<file path="src/rtl/pwm_dac_pkg.sv">
// Shared types and helpers for the multi-channel PWM DAC.
package pwm_dac_pkg;

  typedef enum logic {
    ModeEdge   = 1'b0,
    ModeCenter = 1'b1
  } pwm_mode_e;

  function automatic pwm_mode_e mode_of(int unsigned center_aligned);
    return (center_aligned != 0) ? ModeCenter : ModeEdge;
  endfunction

  // Largest counter value for a given counter width.
  function automatic int unsigned cnt_max(int unsigned cnt_w);
    return (32'd1 << cnt_w) - 32'd1;
  endfunction

  // Duty is the cnt_w MSBs of a sample_w-bit sample; caller truncates the result.
  function automatic logic [63:0] extract_duty(logic [63:0] sample, int unsigned sample_w,
                                               int unsigned cnt_w);
    return sample >> (sample_w - cnt_w);
  endfunction

endpackage

</file>
<file path="src/rtl/pwm_dac_counter.sv">
// Shared PWM period counter: sawtooth (edge) or triangle (centre) with boundary pulse.
module pwm_dac_counter
  import pwm_dac_pkg::*;
#(
  parameter int unsigned CntW = 5,
  parameter pwm_mode_e   Mode = ModeEdge
) (
  input  logic            clk,
  input  logic            rst_n,
  input  logic            enable,
  output logic [CntW-1:0] count,
  output logic            boundary
);

  localparam logic [CntW-1:0] Max = CntW'(cnt_max(CntW));

  typedef enum logic {
    DirUp   = 1'b0,
    DirDown = 1'b1
  } dir_e;

  logic [CntW-1:0] count_q, count_d;
  dir_e            dir_q, dir_d;

  always_comb begin
    count_d = count_q;
    dir_d   = dir_q;
    if (!enable) begin
      count_d = '0;
      dir_d   = DirUp;
    end else if (Mode == ModeEdge) begin
      count_d = count_q + 1'b1;
    end else if (dir_q == DirUp) begin
      // Each endpoint is held for one cycle when the direction turns.
      if (count_q == Max) dir_d = DirDown;
      else                count_d = count_q + 1'b1;
    end else begin
      if (count_q == '0) dir_d = DirUp;
      else               count_d = count_q - 1'b1;
    end
  end

  always_ff @(posedge clk or negedge rst_n) begin
    if (!rst_n) begin
      count_q <= '0;
      dir_q   <= DirUp;
    end else begin
      count_q <= count_d;
      dir_q   <= dir_d;
    end
  end

  // A period begins on the first up-phase cycle at zero, including the enable rise.
  assign boundary = enable && (count_q == '0) && (dir_q == DirUp);
  assign count    = count_q;

endmodule

</file>
<file path="src/rtl/pwm_dac.sv">
// Multi-channel double-buffered PWM DAC; define PWM_DAC_DITHER_EN for
// first-order noise-shaped duty rounding.
module pwm_dac
  import pwm_dac_pkg::*;
#(
  parameter int unsigned SAMPLE_W       = 24,
  parameter int unsigned CNT_W          = 5,
  parameter int unsigned CHANNELS       = 2,
  parameter int unsigned CENTER_ALIGNED = 0
) (
  input  logic                         clk,
  input  logic                         rst_n,
  input  logic                         enable,
  input  logic [CHANNELS*SAMPLE_W-1:0] sample_i,
  input  logic                         sample_valid,
  output logic                         sample_ready,
  output logic [CHANNELS-1:0]          pwm_out,
  output logic                         period_start,
  output logic                         underrun,
  output logic [CNT_W-1:0]             count
);

  localparam pwm_mode_e Mode = mode_of(CENTER_ALIGNED);

  logic boundary;

  pwm_dac_counter #(
    .CntW (CNT_W),
    .Mode (Mode)
  ) u_counter (
    .clk      (clk),
    .rst_n    (rst_n),
    .enable   (enable),
    .count    (count),
    .boundary (boundary)
  );

  logic [CHANNELS*SAMPLE_W-1:0] pend_q, pend_d;
  logic                         pend_full_q, pend_full_d;
  logic                         accept, load;

  assign sample_ready = ~pend_full_q;
  assign accept       = sample_valid & sample_ready;
  assign load         = boundary & pend_full_q;
  assign period_start = boundary;
  assign underrun     = boundary & ~pend_full_q;

  // Load and accept are exclusive: accept needs pending empty, load needs it full.
  always_comb begin
    pend_d      = pend_q;
    pend_full_d = pend_full_q;
    if (load) pend_full_d = 1'b0;
    if (accept) begin
      pend_d      = sample_i;
      pend_full_d = 1'b1;
    end
  end

  always_ff @(posedge clk or negedge rst_n) begin
    if (!rst_n) begin
      pend_q      <= '0;
      pend_full_q <= 1'b0;
    end else begin
      pend_q      <= pend_d;
      pend_full_q <= pend_full_d;
    end
  end

  logic [CHANNELS-1:0] pwm_d, pwm_q;

  for (genvar c = 0; c < CHANNELS; c++) begin : g_ch
    logic [SAMPLE_W-1:0] smp;
    logic [CNT_W-1:0]    trunc;
    logic [CNT_W-1:0]    duty_q, duty_d;

    assign smp   = pend_q[c*SAMPLE_W +: SAMPLE_W];
    assign trunc = CNT_W'(extract_duty(64'(smp), SAMPLE_W, CNT_W));

`ifdef PWM_DAC_DITHER_EN
    localparam int unsigned ResW = SAMPLE_W - CNT_W;
    localparam logic [CNT_W-1:0] Max = CNT_W'(cnt_max(CNT_W));

    logic [ResW-1:0] acc_q, acc_d;
    logic [ResW:0]   sum;

    assign sum = {1'b0, acc_q} + {1'b0, smp[ResW-1:0]};

    // A carry at full scale is dropped but the accumulator still keeps its sum.
    always_comb begin
      acc_d  = acc_q;
      duty_d = duty_q;
      if (load) begin
        acc_d  = sum[ResW-1:0];
        duty_d = (sum[ResW] && (trunc != Max)) ? trunc + 1'b1 : trunc;
      end
    end

    always_ff @(posedge clk or negedge rst_n) begin
      if (!rst_n) acc_q <= '0;
      else        acc_q <= acc_d;
    end
`else
    assign duty_d = load ? trunc : duty_q;
`endif

    always_ff @(posedge clk or negedge rst_n) begin
      if (!rst_n) duty_q <= '0;
      else        duty_q <= duty_d;
    end

    // Compare against the next duty so a fresh load governs count 0 of its period.
    assign pwm_d[c] = enable & (duty_d > count);
  end

  always_ff @(posedge clk or negedge rst_n) begin
    if (!rst_n) pwm_q <= '0;
    else        pwm_q <= pwm_d;
  end

  assign pwm_out = pwm_q;

endmodule
</file>
<file path="config.mk">
export PLATFORM = ihp-sg13g2
export DESIGN_NAME = pwm_dac
export DESIGN_NICKNAME = d
export VERILOG_FILES = /design/src/rtl/pwm_dac_pkg.sv /design/src/rtl/pwm_dac_counter.sv /design/src/rtl/pwm_dac.sv
export SDC_FILE = /design/constraint.sdc
export NUM_CORES = 1
export LEC_CHECK = 0
export ABC_CLOCK_PERIOD_IN_PS = 3400
export BUFFER_PORTS_ARGS = -buffer_cell sg13g2_buf_2
export CORE_MARGIN = 24
export CORE_UTILIZATION = 30
export CTS_CLUSTER_DIAMETER = 150
export CTS_CLUSTER_SIZE = 7
export DETAILED_ROUTE_END_ITERATION = 7
export GPL_TIMING_DRIVEN = 0
export PLACE_DENSITY = 0.54
export SLEW_MARGIN = 20
export SYNTH_ARGS = -nofsm -noshare
export SYNTH_HDL_FRONTEND = slang
export SYNTH_SLANG_ARGS = --single-unit
</file>
<file path="constraint.sdc">
create_clock -name clk -period 3.4 [get_ports clk]
set_input_delay 0.17 -clock clk [delete_from_list [all_inputs] [get_ports clk]]
set_output_delay 0.17 -clock clk [all_outputs]
set_load 0.05 [all_outputs]
</file>
==> impl_metrics.py, run 1 <==
metrics = {
    "status": {
        "status": "complete, no violations",
    },
    "route": {
        "first_pass_iters": 4,
        "wl_metal2_mm": 1.92,
        "avgViaCountPerCell": 6.01,
        "top_layer": "Metal4",
        "dr_wl_metal3_mm": 2.19,
        "routedWlPerCell_um": 26.8,
        "dr_wl_metal4_um": 38,
        "ant_nets": 0,
        "drc_errors": 0,
        "drt_iter0_drc": 30,
        "postRouteWirelength_mm": 4.15,
        "num_vias": 931,
    },
    "logic_synthesis": {
        "syn-num-nets": 169,
        "ys_seq_elements": 28,
        "synth_cell_type_count": 23,
        "seq_area_frac_synth": 0.579,
        "syn_inst": 117,
        "yosysWarningCount": 1,
        "synth_area_mm2": 0.00237,
        "syn_area_per_cell_um2": 20.3,
    },
    "timing": {
        "finalMaxSlewViolations": 0,
        "worstMarginPinSlew_ps": 330,
        "rsz0062_at_grt": "no",
        "fmax_mhz": 605,
        "finalSetupViolations": 0,
        "finalCritPeriodShare": 0.487,
        "maxSlewHeadroom": 0.868,
        "drv_fanout": 0,
        "skew_ps": 3.12,
        "holdWs_ps": 133,
        "fin_tns_setup_ps": 0,
        "fin_crit_ps": 1650,
        "hold_viol": 0,
    },
    "finish": {
        "syn_to_final_growth_pct": 14.9,
        "layout_common_cells": "28 x dfrbpq_1, 24 x buf_2, 18 x mux2_1, 12 x buf_1, 12 x o21ai_1",
        "final_common_cell": "dfrbpq_1",
        "num_antenna_cells": 0,
        "final_nets": 209,
        "finalCoreUtilization": 0.369,
        "instances_no_fill": 155,
        "final_layout_size_suffix_gt1_frac": 0.200,
    },
    "power_and_ir_drop": {
        "power_leakage_nw": 303,
        "power.total_mw": 0.970,
        "ir_worst_vdd_mv": 1.88,
        "powerDensity_mw_per_mm2": 356,
    },
    "clock_network": {
        "postCtsResizedCells": 0,
        "insertion_delay_ps": 200,
        "holdBufCountCts": 0,
        "cts_buffer_depth": 2,
        "cts_setup_buffers": 0,
        "clk_pin_slew_worst_paths_ps": 50,
        "cts_root_buffer": "buf_4",
        "numCtsBuffers": 5,
        "cts_tree": "done",
        "cts_sinks": 28,
        "htree_num_levels": 2,
    },
    "critical_path": {
        "cp.required_ps": 3480,
        "path_cells": "buf_4 -> buf_1 -> or4_1 -> nor3_2 -> buf_2 -> buf_1 -> mux2_1",
        "arrival_ps": 1730,
        "cp-start-kind": "register",
        "cpPeakStageDelay_ps": 280,
        "path_buf_inv": 4,
        "path_class": "reg2reg",
        "cp_top_family": "buffers and inverters",
        "crit_fanout": 8,
        "worstSetupEndpointType": "register",
        "cp_slowest_cell": "nor3_2",
        "cp_common_cell": "buf_1",
    },
    "flow_run": {
        "cap_violations": 0,
    },
    "floorplanning": {
        "floorplan.initialDensity": 0.321,
        "die_area_mm2": 0.0187,
        "nWellTaps": 0,
        "die_h_um": 137,
        "ios": 62,
        "core_mm2": 0.00738,
        "die_x_um": 137,
        "rows": 22,
    },
    "global_routing": {
        "antenna_found_initial": 0,
        "grt_pass1_wl_mm": 6.65,
        "grt_start_max_net_pins": 9,
        "grt-ovfl-total": 0,
        "track_usage": 0.0315,
        "grt_pass1_vias": 1023,
    },
    "placement": {
        "place_inst": 150,
        "port_buffers": 23,
        "dp_hpwl_mm": 3.39,
        "gp_congestion": 0.478,
    },
    "worst_hold_path": {
        "hold_path_class": "in2reg",
    },
}
## path summary, 6_finish.rpt
check	startpoint	to	slack, ps	cells after the start
max	u_counter.count[0]	g_ch[0].duty_q[1]	1750	7
min	enable	u_counter.count[4]	130	2
max reg2reg	u_counter.count[0]	g_ch[0].duty_q[1]	1750	7
min reg2reg	pend_q[22]	g_ch[0].duty_q[3]	310	2
max in group asynchronous	rst_n	g_ch[1].duty_q[2]	2830	3
min in group asynchronous	rst_n	g_ch[1].duty_q[3]	450	3
## cells by family (layout without fill, tap and decap cells)
logic type                after synthesis  in the layout  share of synthesized area
muxes                                  18             18                      0.138
xor gates and xnor gates                4              4                     0.0245
and+or+nand+nor                        37             37                      0.142
DFF                                    28             28                      0.579
AOI/OAI and AO/OA                      19             19                     0.0850
buffers and inverters                  11             49                     0.0322
## per-stage QoR
step                      instance area [µm²]  setup WS [ps]
after CTS                                2720           1740
after global placement                   2580           2070
final                                    2720           1750
after detailed placement                 2650           1760
after floorplan                          2370           2070
after global routing                     2720           1620
## synth_stat cells
| cell type | number | area (µm²) |
|---|---|---|
| dfrbpq_1 | 28 | 1370 |
| nand4_1 | 2 | 21.8 |
| buf_1 | 2 | 14.5 |
| o21ai_1 | 12 | 109 |
| buf_4 | 1 | 14.5 |
| buf_2 | 1 | 9.07 |
| nor2_1 | 2 | 14.5 |
| or4_1 | 1 | 14.5 |
| and2_1 | 6 | 54.4 |
| nor2b_1 | 6 | 54.4 |
| nand2_1 | 7 | 50.8 |
| a21oi_1 | 1 | 9.07 |
| mux2_1 | 18 | 327 |
| nand3_1 | 1 | 9.07 |
| nor3_2 | 1 | 16.3 |
| or2_1 | 1 | 9.07 |
| inv_1 | 7 | 38.1 |
| xnor2_1 | 3 | 43.5 |
| a221oi_1 | 4 | 58.1 |
| xor2_1 | 1 | 14.5 |
| nor3_1 | 1 | 9.07 |
| nand2b_1 | 9 | 81.6 |
| a21o_1 | 2 | 25.4 |
## worst register-to-register path, stage by stage, from the launching register on
cell,delay [ps]
dfrbpq_1,190
buf_4,80
buf_1,140
or4_1,260
nor3_2,280
buf_2,180
buf_1,200
mux2_1,210
## power breakdown
group          internal, mW  switching (mW)
combinational         0.103          0.0965
clock                0.0544          0.0635
sequential            0.601          0.0511
## sequential cells by signal, summed over array words and instances (netlist names)
signal,flops
u_counter.count,5
pend_q,10
pwm_out,2
g_ch.duty_q,10
pend_full_q,1
## routing by layer
layer	vias to the layer above	GRT usage
Metal2	424	0.0666
Metal4	0	0
Metal3	8	0.0598
Metal1	499	-
Metal5	-	0
## final cells by class
class / count / area (µm²)
fill: 475 / 4660
buffer: 4 / 38.1
clock buffer: 5 / 72.6
multi-input combinational: 78 / 922
inverter: 7 / 38.1
timing repair buffer: 33 / 281
sequential: 28 / 1370
Power figures use the tool's default switching activity.
==> run 2: changes to the inputs <==
Settings changed: ABC_CLOCK_PERIOD_IN_PS 3400 to 1600.
Clock period 3.4 ns to 1.6 ns, I/O delays scaled along.
==> run 2 against run 1 <==
  * Clock power up 110%
  * Wire length up 0.14%
  * Non-clock buffer count up 1
  * Clock skew unchanged
  * Worst setup slack worse by 1600 ps
  * Sequential share of layout area down 0.17 points
  * First-iteration DRC count up 3.3%
  * Sequential cell count unchanged
  * Design area up 0.33%
  * Worst hold slack worse by 90 ps
  * Largest cell class unchanged
==> impl_metrics.py, run 2 (synthesized netlist as in run 1, its figures left out) <==
metrics = {
    "critical_path": {
        "worstSetupEndpointType": "register",
        "crit_fanout": 8,
        "arrival_ps": 1520,
        "cp.required_ps": 1680,
        "cp-start-kind": "register",
        "path_class": "reg2reg",
    },
    "floorplanning": {
        "rows": 22,
        "die_area_mm2": 0.0187,
        "die_x_um": 137,
        "die_h_um": 137,
        "ios": 62,
        "nWellTaps": 0,
        "core_mm2": 0.00738,
        "floorplan.initialDensity": 0.321,
    },
    "flow_run": {
        "cap_violations": 0,
    },
    "worst_hold_path": {
        "hold_path_class": "in2reg",
    },
    "finish": {
        "finalCoreUtilization": 0.370,
        "final_layout_size_suffix_gt1_frac": 0.205,
        "final_nets": 210,
        "final_common_cell": "dfrbpq_1",
        "num_antenna_cells": 0,
        "fin_area_mm2": 0.00273,
        "layout_common_cells": "28 x dfrbpq_1, 25 x buf_2, 18 x mux2_1, 12 x buf_1, 12 x o21ai_1",
        "syn_to_final_growth_pct": 15.3,
    },
    "clock_network": {
        "postCtsResizedCells": 0,
        "cts_tree": "done",
        "cts_sinks": 28,
        "clk_pin_slew_worst_paths_ps": 50,
        "cts_buffer_depth": 2,
        "numCtsBuffers": 5,
        "cts_root_buffer": "buf_4",
        "insertion_delay_ps": 200,
        "htree_num_levels": 2,
    },
    "timing": {
        "finalMaxSlewViolations": 0,
        "finalCritPeriodShare": 0.896,
        "finalSetupViolations": 0,
        "skew_ps": 3.12,
        "fin_crit_ps": 1430,
        "worstMarginPinSlew_ps": 253,
        "hold_viol": 0,
        "holdWs_ps": 42.5,
        "maxSlewHeadroom": 0.899,
        "drv_fanout": 0,
        "rsz0062_at_grt": "no",
        "fmax_mhz": 697,
    },
    "route": {
        "routedWlPerCell_um": 26.6,
        "num_vias": 936,
        "first_pass_iters": 4,
        "drt_iter0_drc": 31,
        "avgViaCountPerCell": 6.00,
        "postRouteWirelength_mm": 4.15,
        "ant_nets": 0,
        "drc_errors": 0,
    },
    "placement": {
        "port_buffers": 23,
        "dp_hpwl_mm": 3.39,
        "dpl_cell_area_mm2": 0.00265,
        "gp_congestion": 0.478,
    },
    "global_routing": {
        "grt_pass1_wl_mm": 6.68,
        "antenna_found_initial": 0,
        "grt-ovfl-total": 0,
        "grt_start_max_net_pins": 9,
        "grt_pass1_vias": 1026,
        "track_usage": 0.0316,
    },
    "power_and_ir_drop": {
        "power_leakage_nw": 303,
        "powerDensity_mw_per_mm2": 755,
        "ir_worst_vdd_mv": 3.99,
    },
    "status": {
        "status": "complete, no violations",
    },
}
run 2: cell count changes in the layout (fill, tap and decap cells not counted), sizes merged:
cell,change
buf,+1
run 2: routing by layer:
metal | vias to the layer above | track usage | part of all wire | routed length [µm]
Metal2 | 424 | 0.0671 | 0.46 | 1910
Metal3 | 10 | 0.0598 | 0.53 | 2190
Metal4 | 0 | 0 | 0.012 | 51
Metal5 | - | 0 | 0 | 0
Metal1 | 502 | - | - | -
run 2: stage by stage:
stage               cells  TNS [ps]  power, mW  worst slack, ps
global route          156         0       2.17             45.3
detailed placement    150      -144       1.83            -39.4
finish                156         0       2.06              166
CTS                   156         0       2.08              147
global placement      140         0       1.80              271
floorplan             117         0       1.69              274
run 2: layout make-up:
cell class | count | area, µm²
Fill cell | 476 | 4650
Sequential cell | 28 | 1370
Multi-Input combinational cell | 78 | 922
Timing Repair Buffer | 34 | 290
Clock buffer | 5 | 72.6
Buffer | 4 | 38.1
Inverter | 7 | 38.1
run 2: report_power, final:
group          internal [mW]  total, mW  switching [mW]
logic                  0.220      0.425           0.205
clock network          0.116      0.251           0.135
registers               1.28       1.39           0.108
total                   1.61       2.06           0.448
run 2: path summary, 6_finish.rpt:
path                                    startpoint            endpoint  slack (ps)  depth (start not counted)
worst max-delay path            u_counter.count[0]          pwm_out[1]         170                          8
worst min-delay path                        enable  u_counter.count[4]          40                          2
worst max register to register  u_counter.count[0]          pwm_out[1]         170                          8
worst min register to register          pend_q[22]   g_ch[0].duty_q[3]         310                          2
max in group asynchronous                    rst_n   g_ch[1].duty_q[2]        1130                          3
min in group asynchronous                    rst_n   g_ch[1].duty_q[3]         340                          3
run 2: what timing repair did:
| item | 4_1_cts | 5_1_grt |
|---|---|---|
| hold buffers | 0 | 0 |
| endpoints found under the setup margin | 5 | 0 |
| setup buffers | 1 | 0 |
run 2: critical path, stage by stage, from the launching register on:
cell and delay, ps:
dfrbpq_1 190, buf_4 80, buf_1 140, or4_1 270, nor3_2 120, buf_2 160, mux2_1 190, and2_1 80
a21o_1 100
==> run 3: changes to the inputs <==
Settings changed: ABC_AREA from default to 1.
==> run 3 against run 2 <==
  * Sequential power about the same
  * Via count grew 1.4%
  * Wire length shrank 3.6%
  * Die area fell by 1.3%
==> impl_metrics.py, run 3 <==
metrics = {
    "status": {
        "status": "complete, no violations",
    },
    "timing": {
        "rsz0062_at_grt": "no",
        "hold_viol": 0,
        "fin_crit_ps": 1430,
        "skew_ps": 2.96,
        "worstMarginPinSlew_ps": 232,
        "drv_fanout": 0,
        "fmax_mhz": 698,
        "finalSetupViolations": 0,
        "fin_tns_setup_ps": 0,
        "finalCritPeriodShare": 0.896,
        "finalMaxSlewViolations": 0,
        "maxSlewHeadroom": 0.908,
    },
    "route": {
        "postRouteWirelength_mm": 4.00,
        "ant_nets": 0,
        "avgViaCountPerCell": 5.45,
        "num_vias": 949,
        "routedWlPerCell_um": 23.0,
        "first_pass_iters": 4,
        "drc_errors": 0,
        "drt_iter0_drc": 33,
    },
    "floorplanning": {
        "core_mm2": 0.00730,
        "die_x_um": 136,
        "nWellTaps": 0,
        "floorplan.initialDensity": 0.318,
        "ios": 62,
        "die_h_um": 136,
        "rows": 22,
        "die_area_mm2": 0.0185,
    },
    "flow_run": {
        "cap_violations": 0,
    },
    "critical_path": {
        "r2r-start": "u_counter.count[3]",
        "r2r_slack_ps": 170,
        "cp-start-kind": "register",
        "cp_slowest_cell": "o21ai_1",
        "cp.required_ps": 1680,
        "path_class": "reg2reg",
        "arrival_ps": 1510,
        "path_cells": "buf_2 -> nor2_1 -> nand2_1 -> nor2b_2 -> nand2_2 -> buf_4 -> buf_1 -> o21ai_1 -> nor2_1 -> nor2b_1 -> nand2_1 -> nand2_1 -> a21oi_1",
        "reg2reg_depth": 13,
        "crit_fanout": 8,
        "worstSetupEndpointType": "register",
        "cp_common_cell": "nand2_1",
        "timing.rr.end": "pwm_out[0]",
        "cpPeakStageDelay_ps": 190,
    },
    "clock_network": {
        "clk_pin_slew_worst_paths_ps": 50,
        "numCtsBuffers": 5,
        "cts_tree": "done",
        "insertion_delay_ps": 190,
        "cts_buffer_depth": 2,
        "cts_setup_buffers": 0,
        "holdBufCountCts": 0,
        "htree_num_levels": 2,
        "cts_sinks": 28,
        "cts_root_buffer": "buf_4",
    },
    "finish": {
        "num_antenna_cells": 0,
        "final_nets": 228,
        "layout_common_cells": "34 x nand2_1, 28 x dfrbpq_1, 25 x buf_2, 13 x nand3_1, 12 x nor2_1",
        "final_common_cell": "nand2_1",
        "syn_to_final_growth_pct": 15.4,
        "final_layout_size_suffix_gt1_frac": 0.207,
    },
    "placement": {
        "dp_hpwl_mm": 3.27,
        "port_buffers": 23,
        "gp_congestion": 0.460,
    },
    "global_routing": {
        "grt_pass1_vias": 1024,
        "grt-ovfl-total": 0,
        "antenna_found_initial": 0,
        "grt_pass1_wl_mm": 6.35,
        "track_usage": 0.0315,
        "grt_start_max_net_pins": 9,
    },
    "logic_synthesis": {
        "synth_cell_type_count": 19,
        "yosysWarningCount": 1,
        "ys_seq_elements": 28,
        "synth_area_mm2": 0.00232,
        "yosys.area.top_type": "dfrbpq_1",
        "synthFlopType": "dfrbpq_1",
        "syn_inst": 136,
        "yosys-top-cells-count": "34 x nand2_1, 28 x dfrbpq_1, 13 x nand3_1",
        "syn-num-nets": 188,
        "synth_top_area_frac": 0.591,
        "yosys.cell_count.top_type": "nand2_1",
        "synth_area_leaders": "dfrbpq_1 59%, nand2_1 11%, mux2_1 6.3%",
        "syn_area_per_cell_um2": 17.1,
        "seq_area_frac_synth": 0.591,
    },
    "power_and_ir_drop": {
        "power.total_mw": 2.10,
        "powerDensity_mw_per_mm2": 782,
        "ir_worst_vdd_mv": 7.95,
        "power_leakage_nw": 300,
    },
    "worst_hold_path": {
        "hold_path_class": "in2reg",
        "worstHoldEndpoint": "pend_q[43]",
        "hold_depth": 3,
        "hp-start": "sample_i[43]",
    },
}
-- run 3: cell type report --
class | count | area (µm²)
plain buffers | 4 | 43.5
inverters | 11 | 65.3
multi-input cells | 93 | 842
flip-flops and latches | 28 | 1370
fillers | 474 | 4620
clock buffers | 5 | 72.6
repair buffers | 33 | 285
-- run 3: per-layer routing --
| layer | share of wire | global-route usage | wire [µm] |
|---|---|---|---|
| Metal5 | 0 | 0 | 0 |
| Metal4 | 0.012 | 0 | 47 |
| Metal3 | 0.39 | 0.0487 | 1570 |
| Metal2 | 0.60 | 0.0811 | 2390 |
-- run 3: cells by family after synthesis --
family,synth area share
buffers and inverters,0.0469
flip-flops,0.591
multiplexers,0.0625
AND/OR/NAND/NOR,0.252
AO/OA/AOI/OAI,0.0476
-- run 3: through the flow --
step,hold WS (ps),utilization,area (µm²),std cells,setup WS (ps)
floorplan,165,-,2320,136,330
global placement,256,0.346,2530,159,348
detailed placement,267,0.356,2600,169,108
CTS,57.7,0.366,2680,174,86.4
global route,52.1,0.367,2680,174,24.2
finish,62.7,0.367,2680,174,167
-- run 3: worst max path at each step --
stage	startpoint	to	slack, ps	depth (start not counted)
floorplan	u_counter.count[3]	pwm_out[1]	330	12
global placement	u_counter.count[3]	pwm_out[0]	350	12
detailed placement	u_counter.count[3]	pwm_out[0]	110	14
CTS	u_counter.count[3]	pwm_out[0]	90	14
global route	u_counter.count[3]	pwm_out[1]	20	14
finish	u_counter.count[3]	pwm_out[0]	170	13
-- run 3: timing repair --
item                                    in CTS  in global routing
gates resized for setup                      0                  2
endpoints found under the setup margin       0                  2
endpoints found under the hold margin        0                  0
-- run 3: where the power goes --
| part | switching, mW | internal, mW | total (mW) |
|---|---|---|---|
| Sequential | 0.0605 | 1.30 | 1.36 |
| Combinational | 0.273 | 0.209 | 0.482 |
| Clock | 0.138 | 0.116 | 0.254 |
| Total | 0.471 | 1.63 | 2.10 |
-- run 3: worst max-delay path: cells and delay by family, from the launching register on --
family	cells	cell delay (ps)
DFF	1	180
and+or+nand+nor	8	540
AOI/OAI and AO/OA	2	250
buffers and inverters	3	350
